==> src/rtl/spi_master_cfg_if.sv <==
// Front-end handshake bundle for spi_master_cfg: transfer request, per-transfer
// configuration and completion/result signals.
interface spi_master_cfg_if #(
    parameter int DATA_W = 8,
    parameter int NUM_SS = 4,
    parameter int DIV_W  = 8
);
    localparam int SS_W = (NUM_SS > 1) ? $clog2(NUM_SS) : 1;

    logic              start;
    logic              ready;
    logic [DATA_W-1:0] tx_data;
    logic [SS_W-1:0]   ss_sel;
    logic              cpol;
    logic              cpha;
    logic              lsb_first;
    logic [DIV_W-1:0]  clk_div;
    logic [DATA_W-1:0] rx_data;
    logic              rx_valid;

    modport master (
        output start, tx_data, ss_sel, cpol, cpha, lsb_first, clk_div,
        input  ready, rx_data, rx_valid
    );

    modport slave (
        input  start, tx_data, ss_sel, cpol, cpha, lsb_first, clk_div,
        output ready, rx_data, rx_valid
    );
endinterface

==> src/rtl/spi_master_cfg.sv <==
// Parametrised SPI master: per-transfer mode, bit order, SCLK divider, one-of-N select.
// Define SPI_MASTER_LOOPBACK_EN to add the loopback port (rx samples internal mosi).
module spi_master_cfg #(
    parameter int DATA_W = 8,
    parameter int NUM_SS = 4,
    parameter int DIV_W  = 8
) (
    input  logic              clk,
    input  logic              rst_n,
    spi_master_cfg_if.slave   bus,
    output logic              sclk,
    output logic              mosi,
    input  logic              miso,
    output logic [NUM_SS-1:0] ss_n
`ifdef SPI_MASTER_LOOPBACK_EN
    ,
    input  logic              loopback
`endif
);
    localparam int EDGE_W = $clog2(2 * DATA_W);
    localparam logic [EDGE_W-1:0] LAST_EDGE = EDGE_W'(2 * DATA_W - 1);

    typedef enum logic [1:0] {
        S_IDLE,
        S_LEAD,
        S_XFER,
        S_TRAIL
    } state_t;

    state_t            r_state;
    logic              r_ready;
    logic              r_rx_valid;
    logic              r_sclk;
    logic              r_mosi;
    logic [NUM_SS-1:0] r_ss_n;
    logic [DATA_W-1:0] r_rx_data;
    logic [DATA_W-1:0] r_tx_sh;
    logic [DATA_W-1:0] r_rx_sh;
    logic [DIV_W-1:0]  r_div;
    logic [DIV_W-1:0]  r_clk_div;
    logic [EDGE_W-1:0] r_edge;
    logic              r_cpha;
    logic              r_lsb;

    logic              w_tick;
    logic              w_leading;
    logic              w_sample;
    logic              w_shift;
    logic              w_next_bit;
    logic              w_miso;
    logic [DATA_W-1:0] w_tx_shifted;
    logic [DATA_W-1:0] w_rx_shifted;
    logic [NUM_SS-1:0] w_ss_dec;

    // r_edge counts SCLK edges already issued, so even values mean the next edge is leading.
    assign w_tick     = (r_div == r_clk_div);
    assign w_leading  = ~r_edge[0];
    assign w_sample   = w_leading ^ r_cpha;
    assign w_shift    = r_cpha ? (w_leading && (r_edge != '0))
                               : (!w_leading && (r_edge != LAST_EDGE));
    assign w_next_bit = r_lsb ? r_tx_sh[1] : r_tx_sh[DATA_W-2];
    assign w_tx_shifted = r_lsb ? (r_tx_sh >> 1) : (r_tx_sh << 1);
    assign w_rx_shifted = r_lsb ? {w_miso, r_rx_sh[DATA_W-1:1]}
                                : {r_rx_sh[DATA_W-2:0], w_miso};

`ifdef SPI_MASTER_LOOPBACK_EN
    assign w_miso = loopback ? r_mosi : miso;
`else
    assign w_miso = miso;
`endif

    // Out-of-range selects decode to no active line; the transfer still runs.
    always_comb begin
        w_ss_dec = '1;
        for (int unsigned i = 0; i < NUM_SS; i++) begin
            if (32'(bus.ss_sel) == i) begin
                w_ss_dec[i] = 1'b0;
            end
        end
    end

    always_ff @(posedge clk or negedge rst_n) begin
        if (!rst_n) begin
            r_state    <= S_IDLE;
            r_ready    <= 1'b1;
            r_rx_valid <= 1'b0;
            r_sclk     <= 1'b0;
            r_mosi     <= 1'b0;
            r_ss_n     <= '1;
            r_rx_data  <= '0;
            r_tx_sh    <= '0;
            r_rx_sh    <= '0;
            r_div      <= '0;
            r_clk_div  <= '0;
            r_edge     <= '0;
            r_cpha     <= 1'b0;
            r_lsb      <= 1'b0;
        end else begin
            case (r_state)
                S_IDLE: begin
                    r_rx_valid <= 1'b0;
                    r_sclk     <= bus.cpol;
                    r_mosi     <= 1'b0;
                    if (bus.start) begin
                        r_state   <= S_LEAD;
                        r_ready   <= 1'b0;
                        r_ss_n    <= w_ss_dec;
                        r_tx_sh   <= bus.tx_data;
                        r_mosi    <= bus.lsb_first ? bus.tx_data[0] : bus.tx_data[DATA_W-1];
                        r_rx_sh   <= '0;
                        r_cpha    <= bus.cpha;
                        r_lsb     <= bus.lsb_first;
                        r_clk_div <= bus.clk_div;
                        r_div     <= '0;
                        r_edge    <= '0;
                    end
                end
                // LEAD ends with SCLK edge 1, so it shares the edge logic with XFER.
                S_LEAD, S_XFER: begin
                    if (w_tick) begin
                        r_div  <= '0;
                        r_sclk <= ~r_sclk;
                        r_edge <= r_edge + 1'b1;
                        if (w_sample) begin
                            r_rx_sh <= w_rx_shifted;
                        end
                        if (w_shift) begin
                            r_tx_sh <= w_tx_shifted;
                            r_mosi  <= w_next_bit;
                        end
                        r_state <= (r_edge == LAST_EDGE) ? S_TRAIL : S_XFER;
                    end else begin
                        r_div <= r_div + 1'b1;
                    end
                end
                S_TRAIL: begin
                    if (w_tick) begin
                        r_div      <= '0;
                        r_state    <= S_IDLE;
                        r_ss_n     <= '1;
                        r_mosi     <= 1'b0;
                        r_rx_data  <= r_rx_sh;
                        r_rx_valid <= 1'b1;
                        r_ready    <= 1'b1;
                    end else begin
                        r_div <= r_div + 1'b1;
                    end
                end
                default: r_state <= S_IDLE;
            endcase
        end
    end

    assign bus.ready    = r_ready;
    assign bus.rx_valid = r_rx_valid;
    assign bus.rx_data  = r_rx_data;
    assign sclk         = r_sclk;
    assign mosi         = r_mosi;
    assign ss_n         = r_ss_n;
endmodule
==> src/flat_wrapper.sv <==
// flat-port wrapper written by rule: the top's interface ports become plain ports
module spi_master_cfg_flat 
#(
    parameter int DATA_W = 8,
    parameter int NUM_SS = 4,
    parameter int DIV_W  = 8
)
  (clk, rst_n, sclk, mosi, miso, ss_n, bus_start, bus_tx_data, bus_ss_sel, bus_cpol, bus_cpha, bus_lsb_first, bus_clk_div, bus_ready, bus_rx_data, bus_rx_valid);
  spi_master_cfg_if #(.DATA_W(DATA_W), .NUM_SS(NUM_SS), .DIV_W(DIV_W)) bus_i ();
  input  logic clk;
  input  logic rst_n;
  output logic sclk;
  output logic mosi;
  input  logic miso;
  output logic [NUM_SS-1:0] ss_n;
  input wire logic [$bits(bus_i.start)-1:0] bus_start;
  input wire logic [$bits(bus_i.tx_data)-1:0] bus_tx_data;
  input wire logic [$bits(bus_i.ss_sel)-1:0] bus_ss_sel;
  input wire logic [$bits(bus_i.cpol)-1:0] bus_cpol;
  input wire logic [$bits(bus_i.cpha)-1:0] bus_cpha;
  input wire logic [$bits(bus_i.lsb_first)-1:0] bus_lsb_first;
  input wire logic [$bits(bus_i.clk_div)-1:0] bus_clk_div;
  output wire logic [$bits(bus_i.ready)-1:0] bus_ready;
  output wire logic [$bits(bus_i.rx_data)-1:0] bus_rx_data;
  output wire logic [$bits(bus_i.rx_valid)-1:0] bus_rx_valid;
  assign bus_i.start = bus_start;
  assign bus_i.tx_data = bus_tx_data;
  assign bus_i.ss_sel = bus_ss_sel;
  assign bus_i.cpol = bus_cpol;
  assign bus_i.cpha = bus_cpha;
  assign bus_i.lsb_first = bus_lsb_first;
  assign bus_i.clk_div = bus_clk_div;
  assign bus_ready = bus_i.ready;
  assign bus_rx_data = bus_i.rx_data;
  assign bus_rx_valid = bus_i.rx_valid;
  spi_master_cfg #(.DATA_W(DATA_W), .NUM_SS(NUM_SS), .DIV_W(DIV_W)) u_core (.clk(clk), .rst_n(rst_n), .bus(bus_i), .sclk(sclk), .mosi(mosi), .miso(miso), .ss_n(ss_n));
endmodule
==> config.mk <==
export PLATFORM = ihp-sg13g2
export DESIGN_NAME = spi_master_cfg_flat
export DESIGN_NICKNAME = d
export VERILOG_FILES = /design/src/rtl/spi_master_cfg_if.sv /design/src/rtl/spi_master_cfg.sv /design/src/flat_wrapper.sv
export SDC_FILE = /design/constraint.sdc
export NUM_CORES = 1
export LEC_CHECK = 0
export BUFFER_PORTS_ARGS = -buffer_cell sg13g2_buf_2
export CAP_MARGIN = 20
export CORE_ASPECT_RATIO = 1.4
export CORE_MARGIN = 18
export CORE_UTILIZATION = 50
export CTS_CLUSTER_SIZE = 5
export DETAILED_ROUTE_END_ITERATION = 12
export PLACE_DENSITY = 0.73
export SLEW_MARGIN = 30
export SYNTH_ARGS = -nofsm -noshare
export SYNTH_HDL_FRONTEND = slang
export SYNTH_SLANG_ARGS = --single-unit
==> constraint.sdc <==
create_clock -name clk -period 2.1 [get_ports clk]
set_input_delay 0 -clock clk [delete_from_list [all_inputs] [get_ports clk]]
set_output_delay 0 -clock clk [all_outputs]
set_load 0.02 [all_outputs]
* Word-level counts from Yosys, hierarchy flattened
Index checks and enable logic that the tools add are counted.
** Word-level totals
- Register bits after elaboration :: 56
- Input bits :: 25
- Output and inout port bits :: 16
** Cells by class
- Add/subtract/negate cells :: 2
- Multiplexer cells :: 41
- Reduce and logical (&&, ||, !) cells :: 19
- Equal/unequal tests :: 14
- Bitwise operators :: 3
** Operator list (number)
- $mux W8 :: 9
- $pmux W8 S2 :: 3
- $mux W4 :: 4
- $pmux W4 S2 :: 2
- $mux W1 :: 15
- $reduce_and A3 Y1 :: 4
- $add A8 B1 Y8 const B :: 1
- $eq A2 B2 Y1 const B :: 4
- $eq A8 B8 Y1 :: 1
- $ne A2 B1 Y1 const B :: 4
- $reduce_and A2 Y1 :: 4
- $reduce_and A4 Y1 :: 2
- $mux W2 :: 3
- $pmux W1 S2 :: 3
- $pmux W2 S3 :: 1
- $add A4 B1 Y4 const B :: 1
- $eq A2 B1 Y1 const B :: 2
- $eq A4 B4 Y1 const B :: 1
- $logic_not A2 Y1 :: 2
- $ne A4 B4 Y1 const B :: 1
- $reduce_bool A2 Y1 :: 2
- $reduce_bool A4 Y1 :: 1
- $pmux W1 S3 :: 1
- $reduce_or A3 Y1 :: 1
- other kinds (5) :: 7

* Logic depth before layout (Yosys ltp)
Gate-level depths: netlist of run 1.
- Word-level depth :: 6
- Mapped depth :: 7
- Mapped depth without buffers :: 5

* Worst setup path after synthesis of run 1
OpenSTA, ideal clock, no wires.
- Kind :: register to register
- Start point :: reg u_core.r_div[1]
- End point :: reg u_core.r_rx_data[0] (netlist: u_core.bus.rx_data[0])
- Required time :: 1978 ps
- Setup time :: 122 ps
- Setup slack :: 828 ps
- Cell stages (with the launch flop) :: 8
- Data arrival time :: 1150 ps
- Buffers on the path :: 2
- Path through :: dfrbpq_1 > xnor2_1 > nand4_1 > nor2_1 > and2_1 > buf_8 > buf_8 > mux2_1
** Between the ends
- Word-level cells in the longest chain between the ends :: 2
** RTL lines
- start: declaration :: RTL line spi_master_cfg.sv:39 : logic [DIV_W-1:0] r_div;
- start signal: assignment :: RTL line spi_master_cfg.sv:133 : r_div <= r_div + 1'b1;
- start signal: assignment :: RTL line spi_master_cfg.sv:146 : r_div <= r_div + 1'b1;
- $eq A8 B8 Y1 :: RTL line spi_master_cfg.sv:56 : assign w_tick = (r_div == r_clk_div);
- $reduce_and A2 Y1 (no line)
- end signal: assignment :: RTL line spi_master_cfg.sv:142 : r_rx_data <= r_rx_sh;
- end: declaration :: RTL line spi_master_cfg.sv:36 : logic [DATA_W-1:0] r_rx_data;
Every way passes these cells.
A chain may end at the register's enable or synchronous reset.

* Worst setup path in the final report of run 1
- Start point :: reg u_core.r_state[1]
- End point :: reg u_core.r_ss_n[3] (netlist: u_core.ss_n[3])
** Between the ends
- Word-level cells in the longest chain between the ends :: 3
** RTL lines
- start: declaration :: RTL line spi_master_cfg.sv:30 : state_t r_state;
- start signal: assignment :: RTL line spi_master_cfg.sv:131 : r_state <= (r_edge == LAST_EDGE) ? S_TRAIL : S_XFER;
- $eq A2 B2 Y1 / $logic_not A2 Y1 (equally long branches) :: RTL line spi_master_cfg.sv:99 : case (r_state)
- $ne A2 B1 Y1 (no line), or another cell as far along
- $reduce_and A3 Y1 (no line)
- end signal: assignment :: RTL line spi_master_cfg.sv:107 : r_ss_n <= w_ss_dec;
- end: declaration :: RTL line spi_master_cfg.sv:35 : logic [NUM_SS-1:0] r_ss_n;
Several ways; a longest one is shown, not always the timed one.

==> impl_results.md, run 1 <==
* Status: completed
* H-tree depth at 3
* # setup viols final at 0
* Final hold viol count at 0
* Avg WL per Cell at 23.1 microns
* Mapped Nets at 315
* Mean post-synth cell area at 17.9 sq um
* Post-Syn Instances at 290
* CP cell instances: buf_1, nor2_1, and2_1, buf_1, nand3_1, dlygate4sd3_1, o21ai_1
* Leakage power total at 282 nW
* RSZ-0062 raised after global routing: false
* Final GP Congestion at 0.466
* Synth unique cells at 28
* Endpoint type of the worst setup path: flop
* Largest stage delay, worst path at 0.39 ns
* Inserted Clock Buffers at 9
* Clock skew at 0.00608 ns
* Total gr overflow at 0
* DP Area at 0.00560 sq mm
* FMAX at 0.611 GHz
* Post-CTS Setup Inserts at 0
* Crit path top cell by count: buf_1
* DRC violations left at 0
* Die width at 122 microns
* Placed Instances at 340
* Int Pwr at 2.77 mW
* Initial DRC count at 135
* VDD IR max at 6.97 mV
* Hold WC Path Type: input port to flop
* Drt pass-1 iters at 4
* Relative slew slack at 84.3%
* Starting Density at 51.8%
* FP Rows at 31
* Final Cell Area at 0.00597 sq mm
* Post-Layout Cell Count at 364
* Worst EP arrival at 1.75 ns
* Crit path buffers/inverters at 3
* Total global-route track usage at 6.36%
* Share of cells above drive strength 1 at 14.3%
* Largest net degree at the start of global routing at 9
* # diodes at 0
* Worst skew pair latency at 0.24 ns
* Post-synthesis cell area at 0.00519 sq mm
* Drt total wl at 8.41 mm
* Worst-path clk slew at 0.05 ns
* Metal3 Wirelength at 3.09 mm
* IO Count at 41
* Number of buffers added on ports at 40
* WP data required at 2.21 ns
* Period Utilization, post-route at 78.0%
* Vias per cell at 6.04
* CTS tree: built
* FF+latch count, synth at 56
* CP startpoint kind: flop
* Placeable Area at 0.0100 sq mm
* P per Cell Area at 641 mW/mm^2
* P_sw at 1.06 mW
* Hold_ws at 0.0343 ns
* Num Clock Sinks at 56
* Clock Tree Buf Depth at 2
* Die footprint at 0.0191 sq mm
* Synth warnings at 1
* Gate power share at 31.4%
* Pins over their fanout limit at 0
* Initial antenna violation count at 0
* Layout overhead on the synthesized area at 15.0%
* R2R cell count at 7
* DP HPWL at 6.71 mm
* PostCTS Resize Cnt at 0
* Via count at 2,199
* # Taps at 0
* CP delay by family, top: buffers and inverters
* Tightest Pin Transition at 0.392 ns
* Period minus WS final at 1.64 ns
* Global-route wire length before repair at 13.6 mm
* Seq/Total Area, Yosys at 52.8%
* Die Ht at 157 microns
* Sequential Power Share at 59.0%
* Post-DRT Antenna Nets at 0
* Power after layout at 3.83 mW
* Metal4 wire len at 343 microns
* Number of global-route vias before repair at 2,213
* Fin nets at 391
* Hold buffer count at cts at 15
* Hold Path Cell Cnt at 5
* Crit path depth at 7
* Metal2 Routed Length at 4.97 mm
* Clk pwr share at 9.6%
* Max Transition Viols Final at 0
* Worst reg-to-reg setup slack at 0.46 ns
* Max-cap viol count at 0
* CP Class: flop to flop
* Root buf cell: buf_4
* Slowest CP cell: dlygate4sd3_1
* Crit-path max FO at 8
* TNS Setup at 0 ns
* Switching Fraction at 27.7%
[worst min-delay path: cells and delay by family]
family	cells	cell delay [ns]
AND/OR/NAND/NOR	2	0.08
AO/OA/AOI/OAI	2	0.09
buffers and inverters	1	0.06
[through the flow]
step           worst slack (ns)  utilization (%)
2_1_floorplan             0.828                -
3_3_place_gp              0.522             55.9
3_5_place_dp              0.493             55.9
4_1_cts                   0.452             59.6
5_1_grt                   0.316             59.6
6_report                  0.462             59.6
[placed cells by master, fill, tap and decap left out, drive strengths merged]
| cell type | n |
|---|---|
| buf | 71 |
| dfrbpq | 56 |
| nand2 | 37 |
| o21ai | 33 |
| mux2 | 31 |
| inv | 19 |
| nor2 | 15 |
| dlygate4sd3 | 15 |
| xnor2 | 14 |
| nand3 | 11 |
| a21oi | 11 |
| nor2b | 9 |
| nor3 | 8 |
| nand4 | 4 |
| xor2 | 4 |
| a21o | 4 |
| or3 | 3 |
| a221oi | 3 |
| a22oi | 3 |
| nor4 | 3 |
| and2 | 2 |
| nand3b | 2 |
| and4 | 2 |
| nand2b | 2 |
| or2 | 1 |
| or4 | 1 |
[cells in the mapped netlist (all sizes together)]
cell / count / area share (%)
dfrbpq: 56 / 53
nand2: 37 / 5.2
o21ai: 33 / 5.8
mux2: 31 / 11
inv: 19 / 2.0
nor2: 15 / 2.1
xnor2: 14 / 3.9
buf: 12 / 2.3
a21oi: 11 / 1.9
nand3: 11 / 1.9
nor2b: 9 / 1.6
nor3: 8 / 1.4
a21o: 4 / 0.98
nand4: 4 / 0.84
xor2: 4 / 1.1
a221oi: 3 / 0.84
a22oi: 3 / 0.63
nor4: 3 / 0.84
or3: 3 / 0.73
and2: 2 / 0.35
and4: 2 / 0.56
nand2b: 2 / 0.35
nand3b: 2 / 0.49
or2: 1 / 0.17
or4: 1 / 0.28
[routing by layer]
metal	vias to the layer above	part of all wire, %	global-route usage, %
Metal1	1190	-	-
Metal2	947	59	17.7
Metal3	62	37	8.58
Metal4	0	4.1	0.121
Metal5	-	0	0
[final timing paths]
kind                                   start             endpoint
max                        u_core.r_state[1]       u_core.ss_n[3]
min in group asynchronous              rst_n  u_core.bus.rx_valid
min                                     miso    u_core.r_rx_sh[7]
max reg2reg                u_core.r_state[1]       u_core.ss_n[3]
min reg2reg                   u_core.ss_n[0]       u_core.ss_n[0]
max in group asynchronous              rst_n    u_core.r_tx_sh[3]
[power by group through the flow]
stage / logic (mW) / clock network (mW) / registers [mW]
finish: 1.20 / 0.366 / 2.26
floorplan: 0.839 / 0 / 2.27
CTS: 1.21 / 0.376 / 2.27
detailed placement: 1.19 / 0 / 2.29
global placement: 1.16 / 0 / 2.28
global route: 1.33 / 0.415 / 2.31
[cell families after synthesis]
logic type | count (synthesis) | share of synthesized area, %
DFF | 56 | 52.8
AOI/OAI and AO/OA | 54 | 10.1
and+or+nand+nor | 100 | 16.8
xor gates and xnor gates | 18 | 5.03
muxes | 31 | 10.8
buffers and inverters | 31 | 4.30
[final cells by class]
type | count | area [sq um]
clock buffer | 9 | 131
fill | 538 | 4040
inverter | 19 | 103
multi-input combinational | 203 | 2220
sequential | 56 | 2740
timing repair buffer | 77 | 769
[sequential cells by signal (all words and copies together), names as in the netlist, 2 cells and up]
| register | cells |
|---|---|
| u_core.r_rx_sh | 8 |
| u_core.r_edge | 4 |
| u_core.r_state | 2 |
| u_core.r_clk_div | 8 |
| u_core.r_tx_sh | 8 |
| u_core.ss_n | 4 |
| u_core.bus.rx_data | 8 |
| u_core.r_div | 8 |
(Power assumes the default switching activity.)
==> inputs of run 2 (changes only) <==
Settings changed: PLACE_DENSITY 0.73 to 0.76.
Clock period 2.1 ns to 1.5 ns, I/O delays scaled along.
==> impl_results.md, run 2 (synthesis gave the netlist of run 1 again) <==
* Final Cell Area at 0.00607 sq mm (+1.7%)
* Commonest non-fill, non-tap cell in the layout: dfrbpq_1
* Final core occ at 60.7% (+1.0 points)
* GR Util Metal2 at 19.2% (+1.5 points)
* Number of buffers added on ports at 40 (unchanged)
* Final hold viol count at 0 (unchanged)
* FMAX at 0.727 GHz (+19%)
* Clock skew at 0.00703 ns (+0.000955 ns)
* Grt Metal4 use at 0.169% (+0.048 points)
* Leakage power total at 281 nW (-0.34%)
* Period minus WS final at 1.38 ns (-0.262 ns)
* Post-DRT Antenna Nets at 0 (unchanged)
* # setup viols final at 0 (unchanged)
* Most frequent cells in the layout: dfrbpq_1 (56), buf_2 (44), nand2_1 (36), o21ai_1 (33)
* Number of global-route vias before repair at 2,252 (+1.8%)
* Starting Density at 51.8% (unchanged)
* # diodes at 0 (unchanged)
* Die width at 122 microns (unchanged)
* Placed Instances at 349 (+2.6%)
* CP Class: flop to flop
* Initial antenna violation count at 0 (unchanged)
* H-tree depth at 3 (unchanged)
* Initial DRC count at 164 (+21%)
* Worst reg2reg startpoint: u_core.r_state[1]
* DRC violations left at 0 (unchanged)
* Drt total wl at 8.88 mm (+5.5%)
* Fill cells at 514 (-4.5%)
* Vias per cell at 5.99 (-0.77%)
* Final GP Congestion at 0.457 (-2.0%)
* HP Start: bus_start
* Die Ht at 157 microns (unchanged)
* Worst EP arrival at 1.48 ns (-0.27 ns)
* Pins over their fanout limit at 0 (unchanged)
* Global-route wire length before repair at 14.2 mm (+4.8%)
* CP startpoint kind: flop
* Metal3 track demand over resource at 8.45% (-0.13 points)
* Crit-path max FO at 7 (-1)
* VDD IR max at 10.0 mV (+44%)
* P per Cell Area at 896 mW/mm^2 (+40%)
* Hold WC Path Type: input port to flop
* Total global-route track usage at 6.67% (+0.31 points)
* Slowest CP cell: dlygate4sd3_1
* Largest net degree at the start of global routing at 9 (unchanged)
* Relative slew slack at 89.4% (+5.1 points)
* WP data required at 1.60 ns (-0.61 ns)
* Top Usage Layer GRT: Metal2
* Via count at 2,260 (+2.8%)
* Worst skew pair latency at 0.24 ns (about the same)
* Num Clock Sinks at 56 (unchanged)
* Max-cap viol count at 0 (unchanged)
* FP Rows at 31 (unchanged)
* Fin nets at 404 (+3.3%)
* Largest stage delay, worst path at 0.40 ns (about the same)
* IO Count at 41 (unchanged)
* Endpoint type of the worst setup path: flop
* Layout overhead on the synthesized area at 17.0%
* Period Utilization, post-route at 91.7% (+14 points)
* Reg area at 0.00274 sq mm (unchanged)
* Total gr overflow at 0 (unchanged)
* Share of cells above drive strength 1 at 14.9% (+0.57 points)
* DP Area at 0.00567 sq mm (+1.3%)
* Status: completed
* Avg WL per Cell at 23.5 microns (+1.9%)
* Root buf cell: buf_4
* Max Transition Viols Final at 0 (unchanged)
* Clock Tree Buf Depth at 2 (unchanged)
* Drt pass-1 iters at 4 (unchanged)
* Tightest Pin Transition at 0.265 ns (-0.127 ns)
* Post-Layout Cell Count at 377 (+3.6%)
* Inserted Clock Buffers at 9 (unchanged)
* # Taps at 0 (unchanged)
* Power after layout at 5.44 mW (+42%)
* CP cell instances: nor2_1, and2_2, buf_1, nand3_1, dlygate4sd3_1, o21ai_1
* CTS tree: built
* Worst-path clk slew at 0.05 ns (about the same)
* DP HPWL at 6.93 mm (+3.2%)
* Area occupied by multi-input gates at 0.00223 sq mm (about the same)
* Die footprint at 0.0191 sq mm (unchanged)
* Crit path from: u_core.r_state[1]
* Placeable Area at 0.0100 sq mm (unchanged)
==> run 2: cell count changes in the layout (fill, tap and decap cells not counted), sizes merged <==
cell	before	now
buf	71	84
==> run 2: per-stage QoR <==
step                TNS, ns  setup WS (ns)  hold WS [ns]
floorplan                 0          0.228        0.0970
global placement          0          0.211         0.188
detailed placement        0          0.167         0.191
CTS                       0         0.0339        0.0303
global route        -0.0107        -0.0107        0.0382
finish                    0          0.124        0.0443
==> run 2: critical path, delay by kind of cell, from the launching register on <==
family / cells / cell delay, ns
AO/OA/AOI/OAI: 1 / 0.04
buffers and inverters: 2 / 0.51
flip-flops: 1 / 0.26
AND/OR/NAND/NOR: 3 / 0.43
==> run 2: repair_timing <==
action,CTS,global route
resized for setup,0,1
hold buffers,15,0
setup endpoints to repair,0,1
setup buffers,0,4
hold endpoints to repair,16,0
==> run 2: where the power goes <==
part           internal (mW)  switching (mW)
Sequential              2.87           0.301
Clock                  0.221           0.300
Combinational          0.807           0.939
Total                   3.90            1.54
==> run 2: worst paths after layout <==
| kind | end | slack (ns) | cells past startpoint |
|---|---|---|---|
| worst min register to register | u_core.ss_n[0] | 0.30 | 2 |
| min in group asynchronous | u_core.bus.rx_data[7] | 0.33 | 2 |
| worst max-delay path | u_core.ss_n[3] | 0.12 | 6 |
| worst min-delay path | u_core.r_edge[0] | 0.04 | 4 |
| max in group asynchronous | u_core.r_div[5] | 0.66 | 4 |
| worst max register to register | u_core.ss_n[3] | 0.12 | 6 |
==> run 2: final cells by class <==
type                            count  area share, %
Clock buffer                        9           2.15
Inverter                           19           1.70
Multi-Input combinational cell    203           36.7
Sequential cell                    56           45.2
Timing Repair Buffer               90           14.3
==> run 2: routing by layer <==
metal,vias to the layer above,wire [microns]
Metal2,995,5270
Metal1,1219,-
Metal5,-,0
Metal4,0,326
Metal3,46,3280
==> inputs of run 3 (changes only) <==
--- a/config.mk
+++ b/config.mk
@@ -10,3 +10,2 @@
 export CORE_ASPECT_RATIO = 1.4
-export CORE_MARGIN = 18
 export CORE_UTILIZATION = 50
==> constraint.sdc (replaced) <==
create_clock -name clk -period 1.5 [get_ports clk]
set_input_delay 0.075 -clock clk [delete_from_list [all_inputs] [get_ports clk]]
set_output_delay 0.075 -clock clk [all_outputs]
set_load 0.02 [all_outputs]
==> impl_results.md, run 3 (synthesis gave the netlist of run 1 again) <==
* Status: completed
* Initial DRC count at 158 (-3.7%)
* Commonest non-fill, non-tap cell in the layout: dfrbpq_1
* WP data required at 1.63 ns (+0.03 ns)
* Fill cells at 532 (+3.5%)
* Slowest CP cell: o21ai_1
* Area occupied by multi-input gates at 0.00222 sq mm (about the same)
* Global-route wire length before repair at 13.5 mm (-5.3%)
* Clock Tree Buf Depth at 2 (unchanged)
* TNS Setup at 0 ns (unchanged)
* Worst EP arrival at 1.49 ns (about the same)
* Inserted Clock Buffers at 9 (unchanged)
* Max-cap viol count at 0 (unchanged)
* Fin nets at 387 (-4.2%)
* Number of buffers added on ports at 40 (unchanged)
* Post-DRT Antenna Nets at 0 (unchanged)
* Reg area at 0.00274 sq mm (unchanged)
* Drt pass-1 iters at 4 (unchanged)
* Largest net degree at the start of global routing at 9 (unchanged)
* CP cell instances: xnor2_1, nand4_1, o21ai_1, nand2_2, mux2_1
* Endpoint type of the worst setup path: flop
* Hold WC Path Type: input port to flop
* Period minus WS final at 1.37 ns (-0.00815 ns)
* # Taps at 0 (unchanged)
* Share of cells above drive strength 1 at 15.0% (+0.15 points)
* Placeable Area at 0.0100 sq mm (unchanged)
* DRC violations left at 0 (unchanged)
* Clock skew at 0.00394 ns (-0.00309 ns)
* Pins over their fanout limit at 0 (unchanged)
* RSZ-0062 raised after global routing: false
* Final Cell Area at 0.00587 sq mm (-3.4%)
* Final core occ at 58.6% (-2.1 points)
* Placed Instances at 348 (-0.29%)
* Worst skew pair latency at 0.24 ns (about the same)
* PostCTS Resize Cnt at 0 (unchanged)
* Die Ht at 156 microns (-0.64%)
* Vias per cell at 6.13 (+2.2%)
* Via count at 2,205 (-2.4%)
* Starting Density at 51.8% (unchanged)
* Placement Setup Slack at 0.151 ns (-0.0162 ns)
* Drt total wl at 8.49 mm (-4.3%)
* Number of global-route vias before repair at 2,189 (-2.8%)
* Tightest Pin Transition at 0.283 ns (+0.0181 ns)
* # setup viols final at 0 (unchanged)
* Num Clock Sinks at 56 (unchanged)
* Total global-route track usage at 6.45% (-0.22 points)
* Max Transition Viols Final at 0 (unchanged)
* CTS tree: built
* FMAX at 0.731 GHz (+0.60%)
* Final hold viol count at 0 (unchanged)
* Leakage power total at 290 nW (+3.4%)
* Largest stage delay, worst path at 0.25 ns (-0.15 ns)
* Initial antenna violation count at 0 (unchanged)
* H-tree depth at 3 (unchanged)
* Root buf cell: buf_4
* Avg WL per Cell at 23.6 microns (+0.19%)
* Crit-path max FO at 8 (+1)
* Die footprint at 0.0188 sq mm (-1.5%)
* Power after layout at 5.38 mW (-1.1%)
* Die width at 121 microns (-0.82%)
* Worst-path clk slew at 0.05 ns (about the same)
* Final GP Congestion at 0.463 (+1.5%)
* CP Class: flop to flop
* Crit path buffers/inverters at 0 (-2)
* Period Utilization, post-route at 91.2% (-0.54 points)
* FP Rows at 31 (unchanged)
* Relative slew slack at 88.7% (-0.72 points)
* DP Area at 0.00569 sq mm (+0.35%)
* Layout overhead on the synthesized area at 13.0%
* CP startpoint kind: flop
* Total gr overflow at 0 (unchanged)
* VDD IR max at 9.80 mV (-2.1%)
* IO Count at 41 (unchanged)
* Most frequent cells in the layout: dfrbpq_1 (56), buf_2 (41), nand2_1 (36), o21ai_1 (33), mux2_1 (31)
* Hold_ws at 0.0220 ns (-0.0224 ns)
* CP delay by family, top: simple AND/OR/NAND/NOR gates
* Post-Layout Cell Count at 360 (-4.5%)
* P per Cell Area at 917 mW/mm^2 (+2.4%)
* Final worst-path setup slack at 0.132 ns (+0.00815 ns)
* DP HPWL at 6.66 mm (-3.8%)
* Post-CTS Setup Inserts at 0 (unchanged)
* # diodes at 0 (unchanged)
run 3: what timing repair did:
item                                    CTS  global route
hold endpoints to repair                  0             3
hold buffers                              0             3
endpoints found under the setup margin    0             0
run 3: final cells by class:
cell class	count	area share (%)
sequential	56	46.8
multi-input combinational	203	37.9
timing repair buffer	73	11.3
clock buffer	9	2.23
inverter	19	1.76
run 3: final timing paths:
check | startpoint | endpoint | slack, ns | depth (start not counted)
max | u_core.r_div[3] | u_core.r_tx_sh[1] | 0.13 | 5
min | bus_clk_div[5] | u_core.r_clk_div[5] | 0.02 | 2
max reg2reg | u_core.r_div[3] | u_core.r_tx_sh[1] | 0.13 | 5
min reg2reg | u_core.ss_n[0] | u_core.ss_n[0] | 0.30 | 2
max in group asynchronous | rst_n | u_core.r_cpha | 0.93 | 3
min in group asynchronous | rst_n | u_core.r_clk_div[0] | 0.05 | 1
run 3: layer usage:
metal	GRT usage (%)	vias to the layer above	wire [microns]
Metal5	0	-	0
Metal1	-	1181	-
Metal2	17.9	974	5070
Metal4	0.0981	0	279
Metal3	8.77	50	3140
run 3: where the power goes:
group / total [mW] / internal [mW] / switching, mW
logic: 1.69 / 0.786 / 0.906
clock network: 0.519 / 0.221 / 0.298
registers: 3.17 / 2.87 / 0.295
